## src/rtl/regfile_scoreboard.sv

```systemverilog
// regfile_scoreboard
//   General-purpose register file for the pipelined MIPS core, with a
//   per-register busy scoreboard. Decode reads source operands and claims a
//   destination at issue; writeback stores the result and releases the claim.
//   Register 0 is hardwired to zero and is never busy.
//
// Ports
//   CLK, reset            clock (rising edge), synchronous active-high reset
//   rd_addr1/2            read port addresses
//   rd_data1/2            read data (combinational, optional write bypass)
//   rd_busy1/2            source has an outstanding claim not released this cycle
//   wr_en/wr_addr/wr_data writeback port
//   claim_en/claim_addr   issue-time destination claim request
//   claim_ok              claim accepted this cycle (combinational)
//   busy_count            number of busy registers (registered)
module regfile_scoreboard #(
    parameter int W      = 32,
    parameter int NREG   = 32,
    parameter int AW     = 5,
    parameter int BYPASS = 1,
    parameter int CW     = 6
) (
    input  logic          CLK,
    input  logic          reset,
    input  logic [AW-1:0] rd_addr1,
    input  logic [AW-1:0] rd_addr2,
    output logic [W-1:0]  rd_data1,
    output logic [W-1:0]  rd_data2,
    output logic          rd_busy1,
    output logic          rd_busy2,
    input  logic          wr_en,
    input  logic [AW-1:0] wr_addr,
    input  logic [W-1:0]  wr_data,
    input  logic          claim_en,
    input  logic [AW-1:0] claim_addr,
    output logic          claim_ok,
    output logic [CW-1:0] busy_count
);

    localparam bit BYP = (BYPASS != 0);

    logic [W-1:0]    regs [NREG];
    logic [NREG-1:0] busy;

    logic wr_act;     // write that actually lands in the array
    logic claim_act;  // accepted claim on a real register
    logic inc;        // a busy bit goes 0 -> 1
    logic dec;        // a busy bit goes 1 -> 0
    logic fwd1;
    logic fwd2;

    always_comb begin
        wr_act    = wr_en && (wr_addr != '0);
        claim_ok  = claim_en && ((claim_addr == '0) || !busy[claim_addr]
                                 || (wr_en && (wr_addr == claim_addr)));
        claim_act = claim_ok && (claim_addr != '0);
        // A claim landing on a register being released in the same cycle keeps
        // the bit set, so neither the increment nor the decrement applies.
        inc = claim_act && !busy[claim_addr];
        dec = wr_act && busy[wr_addr] && !(claim_act && (claim_addr == wr_addr));
    end

    always_comb begin
        fwd1 = BYP && wr_act && (wr_addr == rd_addr1);
        fwd2 = BYP && wr_act && (wr_addr == rd_addr2);

        rd_data1 = '0;
        rd_busy1 = 1'b0;
        if (rd_addr1 != '0) begin
            rd_data1 = fwd1 ? wr_data : regs[rd_addr1];
            rd_busy1 = busy[rd_addr1] && !fwd1;
        end

        rd_data2 = '0;
        rd_busy2 = 1'b0;
        if (rd_addr2 != '0) begin
            rd_data2 = fwd2 ? wr_data : regs[rd_addr2];
            rd_busy2 = busy[rd_addr2] && !fwd2;
        end
    end

    always_ff @(posedge CLK) begin
        if (reset) begin
            for (int unsigned i = 0; i < unsigned'(NREG); i++) begin
                regs[i] <= '0;
            end
            busy       <= '0;
            busy_count <= '0;
        end else begin
            if (wr_act) begin
                regs[wr_addr] <= wr_data;
                busy[wr_addr] <= 1'b0;
            end
            // Later assignment wins: a same-register claim overrides the release.
            if (claim_act) begin
                busy[claim_addr] <= 1'b1;
            end
            busy_count <= busy_count + CW'(inc) - CW'(dec);
        end
    end

endmodule
```

## config.mk

```make
export PLATFORM = asap7
export DESIGN_NAME = regfile_scoreboard
export DESIGN_NICKNAME = d
export VERILOG_FILES = /design/src/rtl/regfile_scoreboard.sv
export SDC_FILE = /design/constraint.sdc
export NUM_CORES = 2
export LEC_CHECK = 0
export ABC_AREA = 1
export ABC_CLOCK_PERIOD_IN_PS = 740
export BUFFER_PORTS_ARGS = -buffer_cell BUFx2_ASAP7_75t_R
export CORE_ASPECT_RATIO = 0.6
export CORE_MARGIN = 1.2
export CORE_UTILIZATION = 55
export CORNER = TC
export DETAILED_ROUTE_END_ITERATION = 6
export GPL_ROUTABILITY_DRIVEN = 0
export GPL_TIMING_DRIVEN = 0
export PLACE_DENSITY = 0.84
export SETUP_SLACK_MARGIN = 50.0
export SLEW_MARGIN = 25
export SYNTH_ARGS = -nofsm -noshare
export SYNTH_HDL_FRONTEND = slang
export SYNTH_SLANG_ARGS = --single-unit
```

## constraint.sdc

```tcl
# times in ps, capacitances in fF
create_clock -name CLK -period 740 [get_ports CLK]
set_clock_uncertainty 5 [all_clocks]
set_input_delay 74 -clock CLK [delete_from_list [all_inputs] [get_ports CLK]]
set_output_delay 74 -clock CLK [all_outputs]
set_load 1 [all_outputs]
```

Word level (Yosys, flattened, before mapping)
Memories as Yosys holds them, arrays and structs flattened.
Cells that the tools add are included.

word-level totals
  bits in registers = 38
  RAM bits = 1024
  bits of input ports = 56
  output and inout port bits = 73
  logic and storage cells = 73
  memories = 1

operators by class
  $add $sub $neg = 2
  order comparisons = 6
  equal/unequal tests = 4
  muxes and demuxes = 29
  bitwise gates (word level) = 3
  reduce and logical (&&, ||, !) cells = 26

memories
  name  depth  bits a word  rd ports  clocked after memory_dff  wr ports  RTL line  source
  regs  32     32           2         0                         32        42        logic [W-1:0] regs [NREG];

operator list
  operator                                                                      count
  32-bit two-way mux                                                            8
  32-bit AND                                                                    1
  32-bit inverter                                                               1
  32-bit OR                                                                     1
  32-bit OR reduction                                                           1
  5-bit by 6-bit less-than comparator with 1-bit output, second input constant  4
  1-bit binary-select mux with 5-bit select                                     4
  5-bit equality test                                                           4
  5-bit nonzero test                                                            4
  1-bit logical AND                                                             14
  1-bit two-way mux                                                             14
  1-bit demux with 5-bit select                                                 2
  5-bit by 1-bit >= comparator with 1-bit output, second input constant         2
  6-bit by 1-bit adder with 6-bit output                                        1
  6-bit by 1-bit subtractor with 6-bit output                                   1
  5-bit logical NOT                                                             1
  5-bit two-way mux                                                             1
  1-bit logical NOT                                                             4
  1-bit logical OR                                                              2

Longest topological paths before layout
  depth in word-level cells = 11
  mapped depth = 18
  mapped depth without buffers = 17

Worst setup path after synthesis
OpenSTA, ideal clock, no wires.

  path type = input to register
  start point = in wr_addr[0]
  end point = reg busy_count[4]
  setup time = 17.5 ps
  arrival = 436.1 ps
  required time = 717.5 ps
  setup slack = 281.4 ps
  stages = 17
  cell sequence = BUFx3 > NOR2x1 > INVx1 > OAI22x1 > OA21x2 > NOR2x1 > NAND2x1 > INVx1 > AOI21x1 > OAI21x1 > XOR2x1 > NOR2x2 > FAx1 > OR2x2 > OA21x2 > AOI21x1 > OA21x2

on the way
  word-level cells in the longest chain between the ends = 9
  elaborated cells on any way between the ends = 17
  classes of those cells = add/sub: 2; eq/ne: 2; mux: 2; reduce/logical: 11

ends and longest elaborated chain
  element                                                                         RTL line  source
  start, declared                                                                 32        input logic [AW-1:0] wr_addr,
  branches (longest 8 deep; another with 6-bit by 1-bit adder with 6-bit output)  --
  6-bit by 1-bit subtractor with 6-bit output *                                   98        busy_count <= busy_count + CW'(inc) - CW'(dec);
  end signal, assigned                                                            98
  end, declared                                                                   37        output logic [CW-1:0] busy_count

Every way passes the cells marked *. The select of a mux whose other input is x is not followed.
A chain may end at the register's enable or synchronous reset.

Final worst setup path
  start point = in rd_addr1[2]
  end point = out rd_data1[19]

on the way
  word-level cells in the longest chain between the ends = 4
  elaborated cells on any way between the ends = 6
  classes of those cells = eq/ne: 1; mux: 2; reduce/logical: 2; memory: 1

ends and longest elaborated chain
  element                                                     RTL line  source
  start, declared                                             25        input logic [AW-1:0] rd_addr1,
  branches (longest 3 deep; another with memory 32 x 32 bit)  --
  32-bit two-way mux *                                        69        if (rd_addr1 != '0) begin
  end, declared                                               27        output logic [W-1:0] rd_data1,

Every way passes the cells marked *.

==> results.yml <==
routing:
  wl_m3_mm: 14.9
  m4_length_mm: 13.8
  postRouteAntennaNets: 0
  wl_mm: 46.9
  drtIter0Drc: 4487
  num_vias: 89304
  first_pass_iters: 7
  post_drt_wl_per_cell_um: 6.27
  routed_via_density: 12.0
  drcViolationCount: 0
  drt-m2-wl_mm: 9.05
clock_tree:
  numCtsBuffers: 49
  clk_pin_slew_ps: 19
  cts_tree: "done"
  clock_latency_ps: 104
  htree_levels: 2
  numClockSinks: 1029
  cts_buffer_depth: 3
  cts-root-buf: "BUFx16f"
placed_design:
  post-place-cells: 7359
  dp_slack_ps: 55.7
  dpl-instance-area_um2: 858
  dpl.hpwl_mm: 33.7
  port_buffers: 116
hold_path:
  hold_depth: 2
  whs_endpoint: "regs[4][13]$_SDFFCE_PN0P_"
  holdCritStartpoint: "wr_data[13]"
  hp-class: "in2reg"
synthesis:
  synth-async-reset-ratio_pct: 0
  ys.flop_type: "DFFHQNx1"
  syn_nets: 6965
  avgSynthCellArea_um2: 0.122
  synth_area_leaders: "DFFHQNx1 36%, AO22x1 16%, AO21x1 12%"
  yosysTopAreaCell: "DFFHQNx1"
  ys_ff_latch: 1029
  synth-xor-area-share_pct: 0.365
  synth_comb_area_leader: "compound AO/OA/AOI/OAI gates"
  netlist_area_um2: 840
  yosys_warnings: 1
  synth_fa_ha_area_share_pct: 0.0243
  ys_types: 41
  synth_commonest_cells: "1197 x AO21x1, 1082 x INVx1, 1042 x AO22x1"
  yosysMostFrequentCell: "AO21x1"
  synth_cells: 6908
  synth-compound-area-share_pct: 44.2
  synth_top_area_share_pct: 35.7
  yosys.area_share.simple_pct: 7.59
  seq_area_frac_synth_pct: 35.7
critical_path:
  cp_cell_sequence: "BUFx2, INVx2, BUFx2, BUFx2, BUFx2, OAI21x1, AO32x1, AO21x1, AO21x1, OAI21x1, BUFx2"
  worst_path_largest_cell_delay_ps: 87
  path_common_cell: "BUFx2"
  worstSetupEndpointType: "output port"
  regToRegSetupSlack_ps: 296
  cp.required_ps: 661
  crit_type: "in2out"
  rr_endpoint: "busy_count[4]$_SDFF_PP0_"
  arrival_ps: 634
  start_kind: "primary input"
  r2r_cells: 14
  crit_slowest_cell: "BUFx2"
  reg2reg_from: "busy[4]$_SDFF_PP0_"
  cp_max_fo: 10
timing:
  max_slew_margin_pct: 49.7
  worst_pin_slew_ps: 161
  slew_violations: 0
  setup_ws_ps: 27.1
  fin_crit_sh_pct: 96.3
  fmax_mhz: 1400
  finalHoldViolCount: 0
  whs_ps: 6.99
  setup-tns-final_ps: 0
  rsz0062_at_grt: "no"
  setup_violations: 0
  fin_crit_ps: 713
cells_and_area:
  area_growth_pct: 5.87
  final_nets: 7153
  fill_cells: 7480
  multi_input_area_um2: 438
  drive_above_1_share_pct: 22.8
  seq_area_um2: 300
  fin_area_um2: 889
  diodes: 0
  fin_util_pct: 58.9
  fin_cells: 7471
die:
  ios: 129
  rows: 111
  die_w_um: 52.8
  start_util_pct: 55.6
  die_area_um2: 1730
  die_y_um: 32.7
  fp.coreArea_um2: 1510
global_route:
  grt_overflow: 0
  grt_max_degree: 29
  grt_pass1_wl_mm: 57.7
  grt_pass1_vias: 67681
  grt_usage_pct: 30.5
pwr:
  p_comb_share_pct: 19.2
  powerDensity_nw_per_um2: 4430
  p_int_mw: 2.76
  power.leakage_nw: 743
  clockPowerShare_pct: 38.2
  p_sw_mw: 1.17
  p_seq_share_pct: 42.6
  vdd.ir_drop.worst_uv: 3260
  p_sw_share_pct: 29.7
  p_total_mw: 3.93
job:
  max-cap-violations: 0
outcome:
  status: "complete, no violations"
## area by class of cell
class / count / area share (%)
Clock buffer: 74 / 3.13
Sequential cell: 1029 / 33.8
Buffer: 727 / 6.04
Timing Repair Buffer: 137 / 1.12
Multi-Input combinational cell: 4065 / 49.3
Tap cell: 335 / 1.10
Inverter: 1087 / 5.37
Clock inverter: 17 / 0.194
## layout by cell type, fill, tap and decap left out, drive strengths merged
| cell | count |
|---|---|
| AO21 | 1197 |
| INV | 1103 |
| AO22 | 1042 |
| DFFHQN | 1029 |
| BUF | 938 |
| OA21 | 481 |
| NAND2 | 274 |
| NOR2 | 197 |
| AO221 | 172 |
| AO32 | 133 |
| OA211 | 125 |
| AND3 | 118 |
| OAI21 | 85 |
| OR3 | 59 |
| AOI21 | 48 |
| AOI221 | 33 |
| AND2 | 27 |
| NAND3 | 14 |
| OAI22 | 14 |
| AND4 | 14 |
| XOR2 | 10 |
| XNOR2 | 9 |
| AOI211 | 4 |
| OA22 | 2 |
| OR2 | 2 |
| AND5 | 1 |
| AOI22 | 1 |
| OR4 | 1 |
| NOR3 | 1 |
| FA | 1 |
| CKINVDC | 1 |
## cells by family after synthesis
logic type | after synthesis
adder cells (fa/ha/maj) | 1
AND/OR/NAND/NOR | 708
flip-flops | 1029
XOR/XNOR | 19
AO/OA/AOI/OAI | 3337
buffers and inverters | 1814
## worst max-delay path, delay by kind of cell
family / cells / cell delay (ps)
AOI/OAI and AO/OA: 5 / 153
buffers and inverters: 6 / 377
## worst max path at each step
stage,from,slack (ps),cells past startpoint,to
after detailed placement,rd_addr1[2],56,11,rd_data1[19]
final,rd_addr1[2],27,11,rd_data1[19]
after floorplan,wr_addr[0],281,17,busy_count[4]$_SDFF_PP0_
after CTS,rd_addr1[2],55,11,rd_data1[19]
after global routing,rd_addr1[2],62,11,rd_data1[19]
after global placement,rd_addr1[2],66,11,rd_data1[19]
## sequential cells by signal (all words and copies together), names as in the netlist
name,count
busy,31
busy_count,6
regs,992
## layer usage
| layer | share of wire [%] | vias up | global-route usage, % |
|---|---|---|---|
| M7 | 0.37 | - | 0.458 |
| M4 | 29 | 5460 | 38.2 |
| M1 | - | 24747 | - |
| M2 | 19 | 41383 | 50.1 |
| M6 | 9.3 | 188 | 15.4 |
| M5 | 9.8 | 2399 | 15.4 |
| M3 | 32 | 15127 | 42.4 |
## power by group through the flow
stage	Clock, mW	Combinational [mW]	Sequential, mW
floorplan	0	0.432	1.74
global placement	0	0.671	1.74
detailed placement	0	0.675	1.74
CTS	1.45	0.679	1.68
global route	1.49	0.709	1.68
finish	1.50	0.756	1.68
## what timing repair did
action                                  4_1_cts  5_1_grt
setup buffers                                 0        0
endpoints found under the setup margin        0        3
gates resized for setup                       0        1
hold buffers                                 21        0
endpoints found under the hold margin        22        0
(Power assumes the default switching activity.)
